--- src/rtl/fourmux32_rr_arbiter.sv ---
// ---------------------------------------------------------------------------
// fourmux32_rr_arbiter
//   Round-robin arbiter that shares one 32-bit four-way mux (fourmux32)
//   between four requesters. The grant and mux select are registered; the
//   selected requester's data word appears on Y combinationally.
//
//   Optional feature macro: ARB_HOLD_LIMIT_EN
//     defined   - an owner that has held the grant HOLD_MAX cycles is
//                 preempted when any other requester is waiting.
//     undefined - no hold counter; the owner keeps the grant until it
//                 drops its request.
//
// Ports
//   CLK    in   1   rising-edge clock
//   RST_N  in   1   asynchronous active-low reset
//   REQ    in   4   level requests, bit i = requester i
//   D0..D3 in   32  requester data words
//   GNT    out  4   registered one-hot grant, zero when idle
//   S      out  2   registered mux select (index of the GNT bit)
//   Y      out  32  D[S]; meaningful while VALID=1
//   VALID  out  1   |GNT
// ---------------------------------------------------------------------------

// Plain four-way 32-bit mux shared by the requesters.
module fourmux32 (
  input  logic [31:0] D0,
  input  logic [31:0] D1,
  input  logic [31:0] D2,
  input  logic [31:0] D3,
  input  logic [1:0]  S,
  output logic [31:0] Y
);
  always_comb begin
    unique case (S)
      2'd0:    Y = D0;
      2'd1:    Y = D1;
      2'd2:    Y = D2;
      default: Y = D3;
    endcase
  end
endmodule

module fourmux32_rr_arbiter #(
  parameter int HOLD_MAX = 8,
  parameter int CNT_W    = 4
) (
  input  logic        CLK,
  input  logic        RST_N,
  input  logic [3:0]  REQ,
  input  logic [31:0] D0,
  input  logic [31:0] D1,
  input  logic [31:0] D2,
  input  logic [31:0] D3,
  output logic [3:0]  GNT,
  output logic [1:0]  S,
  output logic [31:0] Y,
  output logic        VALID
);

  typedef enum logic {IDLE, GRANT} state_e;

  state_e     state_q, state_d;
  logic [3:0] gnt_q, gnt_d;
  logic [1:0] s_q, s_d;
  logic [1:0] last_q, last_d;
  logic [1:0] winner;
  logic       load;

`ifdef ARB_HOLD_LIMIT_EN
  logic [CNT_W-1:0] cnt_q, cnt_d;
  logic             others_waiting;
  logic             hold_expired;
`endif

  // First requester found searching last+1, last+2, last+3, last (mod 4).
  function automatic logic [1:0] rr_pick(input logic [3:0] req,
                                         input logic [1:0] last);
    logic [1:0] idx;
    logic [1:0] pick;
    logic       found;
    pick  = last;
    found = 1'b0;
    for (int i = 1; i <= 4; i++) begin
      idx = last + 2'(i);
      if (!found && req[idx]) begin
        pick  = idx;
        found = 1'b1;
      end
    end
    return pick;
  endfunction

  assign winner = rr_pick(REQ, last_q);

`ifdef ARB_HOLD_LIMIT_EN
  assign others_waiting = |(REQ & ~gnt_q);
  // The count is zero during the first granted cycle, so HOLD_MAX-1 at an
  // edge means the owner has already used HOLD_MAX cycles.
  assign hold_expired   = (cnt_q >= CNT_W'(HOLD_MAX - 1));
`endif

  // NOTE: every output of this block gets a default first, so no path can
  // leave a signal unassigned and infer a latch.
  always_comb begin
    state_d = state_q;
    gnt_d   = gnt_q;
    s_d     = s_q;
    last_d  = last_q;
    load    = 1'b0;
`ifdef ARB_HOLD_LIMIT_EN
    cnt_d   = cnt_q;
`endif

    unique case (state_q)
      IDLE: begin
        if (|REQ) load = 1'b1;
      end
      default: begin
        if (REQ[s_q]) begin
`ifdef ARB_HOLD_LIMIT_EN
          if (hold_expired && others_waiting) begin
            // Owner is k = last_q, so the search reaches every other
            // requester before wrapping back to k.
            load = 1'b1;
          end else if (cnt_q < CNT_W'(HOLD_MAX)) begin
            cnt_d = cnt_q + CNT_W'(1);
          end
`endif
        end else if (|REQ) begin
          load = 1'b1;
        end else begin
          state_d = IDLE;
          gnt_d   = '0;
        end
      end
    endcase

    if (load) begin
      state_d = GRANT;
      gnt_d   = 4'(1) << winner;
      s_d     = winner;
      last_d  = winner;
`ifdef ARB_HOLD_LIMIT_EN
      cnt_d   = '0;
`endif
    end

`ifdef ARB_HOLD_LIMIT_EN
    if (state_d == IDLE) cnt_d = '0;
`endif
  end

  // NOTE: sequential state uses non-blocking assignments so every register
  // samples the pre-edge values regardless of process ordering.
  always_ff @(posedge CLK or negedge RST_N) begin
    if (!RST_N) begin
      state_q <= IDLE;
      gnt_q   <= '0;
      s_q     <= 2'd0;
      last_q  <= 2'd3;
`ifdef ARB_HOLD_LIMIT_EN
      cnt_q   <= '0;
`endif
    end else begin
      state_q <= state_d;
      gnt_q   <= gnt_d;
      s_q     <= s_d;
      last_q  <= last_d;
`ifdef ARB_HOLD_LIMIT_EN
      cnt_q   <= cnt_d;
`endif
    end
  end

  assign GNT   = gnt_q;
  assign S     = s_q;
  assign VALID = |gnt_q;

  fourmux32 u_mux (
    .D0 (D0),
    .D1 (D1),
    .D2 (D2),
    .D3 (D3),
    .S  (s_q),
    .Y  (Y)
  );

endmodule

--- config.mk ---
export PLATFORM = ihp-sg13g2
export DESIGN_NAME = fourmux32_rr_arbiter
export DESIGN_NICKNAME = d
export VERILOG_FILES = /design/src/rtl/fourmux32_rr_arbiter.sv
export SDC_FILE = /design/constraint.sdc
export NUM_CORES = 1
export LEC_CHECK = 0
export BUFFER_PORTS_ARGS = -buffer_cell sg13g2_buf_2
export CELL_PAD_IN_SITES_DETAIL_PLACEMENT = 1
export CELL_PAD_IN_SITES_GLOBAL_PLACEMENT = 1
export CORE_UTILIZATION = 23
export DETAILED_ROUTE_END_ITERATION = 8
export GPL_ROUTABILITY_DRIVEN = 0
export PLACE_DENSITY_LB_ADDON = 0.1
export SLEW_MARGIN = 10
export SYNTH_ARGS = -nofsm -noshare
export SYNTH_HDL_FRONTEND = slang
export SYNTH_SLANG_ARGS = --single-unit
export TNS_END_PERCENT = 5
--- constraint.sdc ---
create_clock -name CLK -period 1.2 [get_ports CLK]
set_clock_uncertainty 0.1 [all_clocks]
set_input_delay 0.36 -clock CLK [delete_from_list [all_inputs] [get_ports CLK]]
set_output_delay 0.36 -clock CLK [all_outputs]
set_load 0.01 [all_outputs]
==> flow_metrics.env, run 1 <==
export IMPL_status="finished with violations"
export IMPL_failed_checks="negative setup slack"
export IMPL_maximum_number_of_pins_on_one_net_before_global_route_repair=9
export IMPL_hold_viol_final=0
export IMPL_synth_largest_area_cell="mux4_1"
export IMPL_chipHeight_um=134.9
export IMPL_p_leak_nw=349.6
export IMPL_layout_drive_gt1_share_pct=66.67
export IMPL_clk_root_buffer_cell="buf_4"
export IMPL_worst_setup_path_end_kind="output pin"
export IMPL_timing_critical_path_cells="buf_16, buf_16, mux4_1, buf_2"
export IMPL_number_of_placed_instances_with_taps_included=293
export IMPL_final_fill_count=669
export IMPL_crit_slowest_cell="mux4_1"
export IMPL_p_sw_share_pct=31.28
export IMPL_netlist_area_leader_share_pct=54.78
export IMPL_timing_final_crit_period_ns=1.316
export IMPL_number_of_distinct_library_cells_after_synthesis=26
export IMPL_irDropWorstVdd_v=0.008492
export IMPL_tritoncts="built"
export IMPL_area_occupied_by_multi_input_gates_um2=1758
export IMPL_netlist_area_um2=2295
export IMPL_detail_route_antenna_nets=0
export IMPL_first_global_vias=1731
export IMPL_stdcell_count=300
export IMPL_min_delay_path_class="register to register"
export IMPL_power_share_combinational_pct=80.8
export IMPL_vias_per_cell=5.363
export IMPL_synthesized_area_per_cell_um2=22.72
export IMPL_initial_utilization_pct=23.50
export IMPL_die_area_um2=18200
export IMPL_synth_seq_area_share_pct=19.21
export IMPL_mostFrequentLayoutCell="buf_2"
export IMPL_layout_cells_most_common_list="175 x buf_2, 33 x mux4_1, 12 x buf_1"
export IMPL_finalPower_w=0.004284
export IMPL_path_max_fanout=8
export IMPL_track_usage_pct=7.668
export IMPL_wl_metal2_mm=6.483
export IMPL_synth_fp_nets=235
export IMPL_worstSkewPairLatency_ns=0.16
export IMPL_detailedRoute_firstIterationViolations=60
export IMPL_top_signal_layer_used="Metal4"
export IMPL_post_layout_nets=435
export IMPL_h_tree_depth=1
export IMPL_num_antenna_cells=0
export IMPL_synth_area_leaders="mux4_1 55%, dfrbpq_1 19%, nand3_1 3.2%, nand4_1 2.8%, mux2_1 2.4%"
export IMPL_power_frac_seq_pct=15.5
export IMPL_num_tap_cells=0
export IMPL_grt_antenna_before_repair=0
export IMPL_routed_wl_mm=10.66
export IMPL_fmax_mhz=759.7
export IMPL_worstPathArrival_ns=0.86
export IMPL_timing_final_setup_violations=32
export IMPL_final_worst_path_period_share_pct=109.7
export IMPL_number_of_max_fanout_violations_in_the_final_report=0
export IMPL_numCtsBuffers=3
export IMPL_syn_instance_count=101
export IMPL_cpPeakStageDelay_ns=0.22
export IMPL_num_rows=26
export IMPL_netSwitchingPower_w=0.001340
export IMPL_routed_via_count=1609
export IMPL_grt_overflow_total=0
export IMPL_clock_sink_count=9
export IMPL_cellPowerDensity_nw_per_um2=960.9
export IMPL_cp_start_kind="register"
export IMPL_max_cap_viol_count=0
export IMPL_synth_ff_latch_count=9
export IMPL_yosysWarnings=1
export IMPL_core_area_um2=9765
export IMPL_metal4RoutedLength_um=48
export IMPL_power_frac_clock_pct=3.7
export IMPL_route_metal3_wl_mm=4.132
export IMPL_unrepaired_setup_endpoints_after_global_routing="true"
export IMPL_max_clock_path_buffers=2
export IMPL_design_portCount=173
export IMPL_post_route_drc_count=0
export IMPL_timing_final_max_slew_violations=0
export IMPL_setup_slack_of_the_critical_path_after_layout_ns=-0.1163
export IMPL_sequential_cell_area_um2=444.5
export IMPL_fin_tns_setup_ns=-3.045
export IMPL_worst_ep_required_time_ns=0.74
export IMPL_wire_length_of_the_first_global_routing_pass_mm=14.83
export IMPL_p_int_w=0.002944
export IMPL_cts_reportedPaths_clkPinSlew_ns=0.04
export IMPL_post_dp_hpwl_mm=9.826
export IMPL_wl_per_cell_um=35.55
export IMPL_drt_pass1_iter_count=4
export IMPL_timing_max_slew_rel_slack_pct=93.09
export IMPL_path_common_cell="buf_16"
export IMPL_io_buffer_count=172
export IMPL_floorplan_die_width_um=134.9
export IMPL_syn_to_final_growth_pct=94.23
export IMPL_tightestPinTransition_ns=0.1734
export IMPL_critPathKind="register to output pin"
-- state kept, by name, indices dropped and copies added (netlist names) --
signal and count:
state_q 1, S 2, last_q 2, GNT 4
-- worst max-delay path: cells and delay by family (launching register included) --
kind	cells	cell delay, ns
buffers and inverters	3	0.27
muxes	1	0.22
DFF	1	0.20
-- what timing repair did --
item	4_1_cts	5_1_grt
setup endpoints to repair	32	37
resized for setup	9	6
setup buffers	1	2
hold buffers	0	0
pin swaps	0	2
-- final timing paths --
check | start | end | slack (ns) | cells after the start
max | S[1] | Y[31] | -0.12 | 4
min | GNT[0] | GNT[0] | 0.28 | 2
max reg2reg | S[0] | last_q[0] | 0.05 | 5
min reg2reg | GNT[0] | GNT[0] | 0.28 | 2
max in group asynchronous | RST_N | last_q[0] | 0.51 | 2
min in group asynchronous | RST_N | GNT[0] | 0.32 | 1
-- cell type report --
class	instances	area share, %
Multi-Input combinational cell	82	39.44
Timing Repair Buffer	204	49.37
Inverter	1	0.1221
Clock inverter	1	0.1221
Sequential cell	9	9.972
Clock buffer	3	0.9768
-- cells by family (layout without fill, tap and decap cells) --
group / after synthesis / in the layout / synth area share (%)
compound gates: 7 / 7 / 3.080
buf+inv: 10 / 209 / 4.190
flops: 9 / 9 / 19.21
mux: 36 / 36 / 57.16
simple gates: 39 / 39 / 16.36
-- per-layer routing --
metal	track usage, %	vias up
Metal1	-	880
Metal2	21.81	716
Metal3	10.27	13
Metal4	0	0
Metal5	0	-
-- power by group through the flow --
| stage | combinational [W] | sequential, W | clock (W) |
|---|---|---|---|
| 5_1_grt | 0.00364 | 0.000684 | 0.000173 |
| 3_5_place_dp | 0.00320 | 0.000662 | 0 |
| 6_report | 0.00346 | 0.000665 | 0.000158 |
| 4_1_cts | 0.00333 | 0.000670 | 0.000160 |
| 3_3_place_gp | 0.00319 | 0.000658 | 0 |
| 2_1_floorplan | 0.00187 | 0.000649 | 0 |
-- stage by stage --
step | utilization, % | cell area (um2) | hold slack, ns | setup WS [ns]
2_1_floorplan | - | 2306 | 0.2403 | -0.05236
3_3_place_gp | 43.22 | 4220 | 0.2616 | -0.05846
3_5_place_dp | 43.22 | 4220 | 0.2615 | -0.06959
4_1_cts | 44.61 | 4356 | 0.2759 | -0.1283
5_1_grt | 45.65 | 4458 | 0.2975 | -0.1496
6_report | 45.65 | 4458 | 0.2773 | -0.1163
-- Yosys cell counts --
master,number
a21o_1,1
a21oi_1,3
a22oi_1,2
and2_1,1
and2_2,1
and3_1,1
buf_1,3
buf_2,5
buf_8,1
dfrbpq_1,9
inv_1,1
mux2_1,3
mux4_1,33
nand2_1,7
nand2b_1,1
nand3_1,8
nand3b_1,2
nand4_1,6
nor2_1,5
nor2_2,1
nor2b_1,2
nor3_1,1
nor4_2,1
o21ai_1,1
or2_1,1
or4_1,1
(Power assumes the default switching activity.)
==> inputs of run 2 (changes only) <==
--- a/config.mk
+++ b/config.mk
@@ -5,10 +5,11 @@
 export SDC_FILE = /design/constraint.sdc
 export NUM_CORES = 1
 export LEC_CHECK = 0
+export ABC_AREA = 1
 export BUFFER_PORTS_ARGS = -buffer_cell sg13g2_buf_2
 export CELL_PAD_IN_SITES_DETAIL_PLACEMENT = 1
 export CELL_PAD_IN_SITES_GLOBAL_PLACEMENT = 1
-export CORE_UTILIZATION = 23
+export CORE_UTILIZATION = 20
 export DETAILED_ROUTE_END_ITERATION = 8
 export GPL_ROUTABILITY_DRIVEN = 0
 export PLACE_DENSITY_LB_ADDON = 0.1
==> run 2 against run 1 <==
Against the previous run: the flow still finishes with violations (negative setup slack); combinational power grew 17%; global-route usage is 0.32 points higher; sequential power up 3%; wire length grew 14%; clock-buffer cell count unchanged; fmax decreased by 5.6%; critical path depth is 4 higher; hold slack lost 0.067 ns; flip-flop and latch count is the same; sequential share of layout area shrank 0.33 points; largest power group unchanged; highest routed layer unchanged.
==> flow_metrics.env, run 2 <==
export IMPL_final_fill_count=875
export IMPL_drt_pass1_iter_count=4
export IMPL_h_tree_depth=1
export IMPL_max_cap_viol_count=0
export IMPL_worst_setup_path_end_kind="output pin"
export IMPL_status="finished with violations"
export IMPL_cpPeakStageDelay_ns=0.19
export IMPL_core_area_um2=10730
export IMPL_worstPathArrival_ns=0.93
export IMPL_max_clock_path_buffers=2
export IMPL_timing_critical_path_cells="buf_8, nand2_2, inv_4, buf_8, buf_16, a22oi_1, nand2_1, buf_2"
export IMPL_initial_utilization_pct=20.87
export IMPL_cts_reportedPaths_clkPinSlew_ns=0.04
export IMPL_vias_per_cell=5.200
export IMPL_placed_cell_area_um2=4238
export IMPL_grt_antenna_before_repair=0
export IMPL_netlist_area_leader_share_pct=32.02
export IMPL_min_delay_path_class="register to register"
export IMPL_grt_metal3_usage_pct=12.24
export IMPL_crit_family="buffers and inverters"
export IMPL_timing_final_crit_period_ns=1.394
export IMPL_chipHeight_um=140.8
export IMPL_path_max_fanout=8
export IMPL_number_of_placed_instances_with_taps_included=420
export IMPL_cellPowerDensity_nw_per_um2=1060
export IMPL_synth_fp_nets=344
export IMPL_num_tap_cells=0
export IMPL_detail_route_antenna_nets=0
export IMPL_synth_seq_area_share_pct=19.71
export IMPL_worstReg2RegStart="last_q[0]"
export IMPL_tritoncts="built"
export IMPL_wl_per_cell_um=28.42
export IMPL_routed_wl_mm=12.19
export IMPL_first_global_vias=2459
export IMPL_netlist_area_um2=2239
export IMPL_detailedRoute_firstIterationViolations=94
export IMPL_hold_start="GNT[0]"
export IMPL_layout_cells_most_common_list="181 x buf_2, 66 x a22oi_1, 64 x nand2_1"
export IMPL_worstSkewPairLatency_ns=0.17
export IMPL_reg2reg_slack_ns=-0.08
export IMPL_timing_final_max_slew_violations=0
export IMPL_mostFrequentLayoutCell="buf_2"
export IMPL_maximum_number_of_pins_on_one_net_before_global_route_repair=9
export IMPL_post_route_drc_count=0
export IMPL_clk_root_buffer_cell="buf_4"
export IMPL_worst_ep_required_time_ns=0.74
export IMPL_path_common_cell="buf_8"
export IMPL_cp_startpoint="S[0]"
export IMPL_synth_area_leaders="a22oi_1 32%, nand2_1 22%, dfrbpq_1 20%, buf_1 3.9%, nor2_1 3.9%"
export IMPL_synth_largest_area_cell="a22oi_1"
export IMPL_timing_reg2reg_worst_path_depth=11
export IMPL_tightestPinTransition_ns=0.2144
export IMPL_hold_viol_final=0
export IMPL_stdcell_count=429
export IMPL_irDropWorstVdd_v=0.02032
export IMPL_number_of_distinct_library_cells_after_synthesis=21
export IMPL_syn_instance_count=210
export IMPL_crit_slowest_cell="dfrbpq_2"
export IMPL_largest_reg_flops=4
export IMPL_design_portCount=173
export IMPL_ys_area_um2=2236
export IMPL_numCtsBuffers=3
export IMPL_number_of_max_fanout_violations_in_the_final_report=0
export IMPL_synth_ff_latch_count=9
export IMPL_floorplan_die_width_um=140.8
export IMPL_grt_metal2_usage_pct=20.72
export IMPL_final_worst_path_period_share_pct=116.1
export IMPL_synthesized_area_per_cell_um2=10.66
export IMPL_critPathBufInv=5
export IMPL_wire_length_of_the_first_global_routing_pass_mm=17.85
export IMPL_timing_max_slew_rel_slack_pct=91.45
export IMPL_yosysWarnings=1
export IMPL_stdcell_area_um2=4609
export IMPL_routed_via_count=2231
export IMPL_cp_start_kind="register"
export IMPL_timing_final_setup_violations=39
export IMPL_num_rows=27
export IMPL_die_area_um2=19830
export IMPL_layout_drive_gt1_share_pct=51.75
export IMPL_final_util_pct=42.96
export IMPL_worstHoldEndpoint="GNT[0]"
export IMPL_post_dp_hpwl_mm=10.85
export IMPL_p_leak_nw=373.8
export IMPL_num_antenna_cells=0
export IMPL_setup_slack_of_the_critical_path_after_layout_ns=-0.1936
export IMPL_yosysMostFrequentCell="nand2_1"
export IMPL_critPathKind="register to output pin"
export IMPL_use_metal4_pct=0
export IMPL_gr_max_usage_layer="Metal2"
export IMPL_finalPower_w=0.004887
export IMPL_dominantRegCellSynth="dfrbpq_1"
export IMPL_worstHoldPathCells=2
export IMPL_synthTopCellsByCount="68 x nand2_1, 66 x a22oi_1, 14 x inv_1"
export IMPL_unrepaired_setup_endpoints_after_global_routing="true"
export IMPL_post_layout_nets=564
export IMPL_syn_to_final_growth_pct=105.8
export IMPL_failed_checks="negative setup slack"
export IMPL_end_of_the_worst_register_to_register_path="S[1]"
export IMPL_io_buffer_count=172
export IMPL_fmax_mhz=717.6
export IMPL_track_usage_pct=7.991
export IMPL_clock_sink_count=9
export IMPL_grt_overflow_total=0
-- run 2: per-layer routing --
| metal | vias to the layer above | wire length [um] |
|---|---|---|
| Metal1 | 1204 | - |
| Metal2 | 1006 | 6630 |
| Metal3 | 21 | 5316 |
| Metal4 | 0 | 244 |
| Metal5 | - | 0 |
-- run 2: final cells by class --
class,instances,area [um2],share of cell area (%)
Clock buffer,3,43.55,0.9449
Clock inverter,1,5.443,0.1181
Inverter,14,81.65,1.772
Multi-Input combinational cell,173,1606,34.84
Sequential cell,9,444.5,9.646
Timing Repair Buffer,229,2428,52.68
-- run 2: worst min-delay path, stage by stage (launching register included) --
cell and delay (ns):
dfrbpq_1 0.19, nand2_1 0.05, nand2_1 0.04
-- run 2: metrics by stage --
stage                     TNS (ns)  setup WS [ns]  hold WS, ns
after floorplan           -0.06763      -0.005650       0.2060
after global placement      -3.002        -0.1630       0.2026
after CTS                   -6.404        -0.1984       0.2158
after global routing        -9.577        -0.2763       0.2386
final                       -5.907        -0.1936       0.2104
after detailed placement    -3.726        -0.2114       0.2038
-- run 2: worst max path at each step --
stage | endpoint | slack, ns | cells past startpoint
6_report | Y[26] | -0.19 | 8
5_1_grt | Y[24] | -0.28 | 8
4_1_cts | Y[20] | -0.20 | 8
3_5_place_dp | S[1] | -0.21 | 12
3_3_place_gp | GNT[3] | -0.16 | 10
2_1_floorplan | Y[11] | -0.006 | 5
-- run 2: cell families after synthesis --
family | count (synthesis) | share of synthesized area [%]
AND/OR/NAND/NOR | 96 | 33.34
AO/OA/AOI/OAI | 75 | 35.91
buffers and inverters | 28 | 9.735
flip-flops | 9 | 19.71
XOR/XNOR | 2 | 1.298
-- run 2: what timing repair did --
action | CTS | global route
pin swaps | 7 | 6
resized for setup | 21 | 14
setup endpoints to repair | 40 | 40
gates cloned | 0 | 0
setup buffers | 6 | 0
hold buffers | 0 | 0
-- run 2: report_power, final --
| part | internal [W] | switching [W] |
|---|---|---|
| Sequential | 0.000604 | 0.0000786 |
| Combinational | 0.00209 | 0.00195 |
| Clock | 0.0000942 | 0.0000719 |
==> inputs of run 3 (changes only) <==
--- a/config.mk
+++ b/config.mk
@@ -13,6 +13,7 @@
 export DETAILED_ROUTE_END_ITERATION = 8
 export GPL_ROUTABILITY_DRIVEN = 0
 export PLACE_DENSITY_LB_ADDON = 0.1
+export REMOVE_ABC_BUFFERS = 1
 export SLEW_MARGIN = 10
 export SYNTH_ARGS = -nofsm -noshare
 export SYNTH_HDL_FRONTEND = slang
==> run 3 against run 2 <==
Against the previous run: the flow still finishes with violations (negative setup slack); sequential share of layout area is 0.43 points higher; cell count is 0.23% lower; global-route usage is 0.39 points lower; utilization is 1.8 points lower; register-to-register slack better by 0.03 ns; critical path depth is 1 lower; flip-flop and latch count stayed put; total power is 7.2% lower; clock power is 5% lower; non-clock buffer count is 1 lower; first-iteration DRC count is 1.1% lower; sequential power hardly changed; largest cell class unchanged; largest power group unchanged.
==> flow_metrics.env, run 3 (synthesis gave the netlist of run 2 again) <==
export IMPL_post_layout_nets=563
export IMPL_grt_overflow_total=0
export IMPL_worstSkewPairLatency_ns=0.16
export IMPL_h_tree_depth=1
export IMPL_routed_via_count=2254
export IMPL_detailedRoute_firstIterationViolations=93
export IMPL_path_max_fanout=8
export IMPL_num_antenna_cells=0
export IMPL_largest_reg_flops=4
export IMPL_final_worst_path_period_share_pct=117.9
export IMPL_min_delay_path_class="register to register"
export IMPL_unrepaired_setup_endpoints_after_global_routing="true"
export IMPL_clk_root_buffer_cell="buf_4"
export IMPL_cellPowerDensity_nw_per_um2=1028
export IMPL_mostFrequentLayoutCell="buf_2"
export IMPL_detail_route_antenna_nets=0
export IMPL_layout_cells_most_common_list="188 x buf_2, 67 x nand2_1, 66 x a22oi_1"
export IMPL_syn_to_final_growth_pct=97.00
export IMPL_num_tap_cells=0
export IMPL_worst_setup_path_end_kind="output pin"
export IMPL_first_global_vias=2389
export IMPL_floorplan_die_width_um=140.8
export IMPL_cts_reportedPaths_clkPinSlew_ns=0.04
export IMPL_hold_viol_final=0
export IMPL_tritoncts="built"
export IMPL_pre_cts_slack_ns=-0.2179
export IMPL_maximum_number_of_pins_on_one_net_before_global_route_repair=9
export IMPL_timing_max_slew_rel_slack_pct=92.26
export IMPL_failed_checks="negative setup slack"
export IMPL_timing_final_crit_period_ns=1.415
export IMPL_layout_drive_gt1_share_pct=51.87
export IMPL_die_area_um2=19830
export IMPL_p_leak_nw=376.7
export IMPL_tightestPinTransition_ns=0.1941
export IMPL_status="finished with violations"
export IMPL_wire_length_of_the_first_global_routing_pass_mm=17.03
export IMPL_stdcell_area_um2=4411
export IMPL_timing_final_max_slew_violations=0
export IMPL_worst_ep_required_time_ns=0.74
export IMPL_critPathKind="register to output pin"
export IMPL_placed_cell_area_um2=4228
export IMPL_final_util_pct=41.11
export IMPL_routed_wl_mm=11.87
export IMPL_post_route_drc_count=0
export IMPL_drt_pass1_iter_count=4
export IMPL_numCtsBuffers=3
export IMPL_track_usage_pct=7.603
export IMPL_core_area_um2=10730
export IMPL_post_cts_hold_buffer_count=0
export IMPL_fmax_mhz=706.6
export IMPL_initial_utilization_pct=20.87
export IMPL_cp_start_kind="register"
export IMPL_clock_sink_count=9
export IMPL_number_of_max_fanout_violations_in_the_final_report=0
export IMPL_design_portCount=173
export IMPL_max_cap_viol_count=0
export IMPL_post_dp_hpwl_mm=10.81
export IMPL_chipHeight_um=140.8
export IMPL_vias_per_cell=5.266
export IMPL_final_fill_count=897
export IMPL_wl_per_cell_um=27.74
export IMPL_io_buffer_count=172
export IMPL_max_clock_path_buffers=2
export IMPL_grt_antenna_before_repair=0
export IMPL_setup_slack_of_the_critical_path_after_layout_ns=-0.2153
export IMPL_num_rows=27
export IMPL_irDropWorstVdd_v=0.01333
export IMPL_fin_hold_ws_ns=0.2057
export IMPL_worstPathArrival_ns=0.96
export IMPL_timing_final_setup_violations=38
-- run 3: cell count changes in the layout (fill, tap and decap cells not counted) --
cell,before,now
buf_2,181,188
buf_16,4,0
buf_8,17,13
buf_1,26,23
buf_4,4,7
nand2_1,64,67
nand2_2,4,1
nor2_1,10,9
nor2_2,6,7
-- run 3: worst paths after layout --
check / start / to / slack, ns / cells past startpoint
max: S[0] / Y[16] / -0.22 / 7
max reg2reg: last_q[0] / GNT[3] / -0.05 / 11
max in group asynchronous: RST_N / state_q / 0.56 / 2
min reg2reg: GNT[0] / GNT[0] / 0.21 / 2
min: GNT[0] / GNT[0] / 0.21 / 2
min in group asynchronous: RST_N / GNT[1] / 0.26 / 1
-- run 3: power by group --
group / internal, W / switching (W) / total [W]
logic: 0.00180 / 0.00189 / 0.00369
registers: 0.000604 / 0.0000811 / 0.000686
clock network: 0.0000939 / 0.0000631 / 0.000157
-- run 3: worst max-delay path, stage by stage, from the launching register on --
cell      delay, ns
dfrbpq_2       0.19
buf_2          0.09
nor2b_2        0.06
buf_4          0.13
buf_1          0.10
a22oi_1        0.07
nand2_1        0.05
buf_2          0.10
-- run 3: per-stage QoR --
stage	cells	power, W	setup TNS [ns]
4_1_cts	428	0.004495	-6.731
3_3_place_gp	422	0.004162	-3.823
5_1_grt	428	0.004949	-9.316
6_report	428	0.004536	-5.963
3_5_place_dp	422	0.004179	-4.639
2_1_floorplan	196	0.002286	-17.39
-- run 3: per-layer routing --
layer / part of all wire, % / track usage, % / wire [um]
Metal4: 1.9 / 0 / 226
Metal5: 0.025 / 0 / 3
Metal2: 52 / 18.91 / 6160
Metal3: 46 / 12.26 / 5480
-- run 3: final cells by class --
type | instances | area, um2 | share of cell area [%]
clock buffer | 3 | 43.55 | 0.9872
clock inverter | 1 | 5.443 | 0.1234
inverter | 14 | 81.65 | 1.851
multi-input combinational | 173 | 1598 | 36.24
sequential | 9 | 444.5 | 10.08
timing repair buffer | 228 | 2237 | 50.72
-- run 3: what timing repair did --
item                                    CTS  global route
setup buffers                             2             0
resized for setup                        18             9
endpoints found under the setup margin   40            40
pin swaps                                 1             0
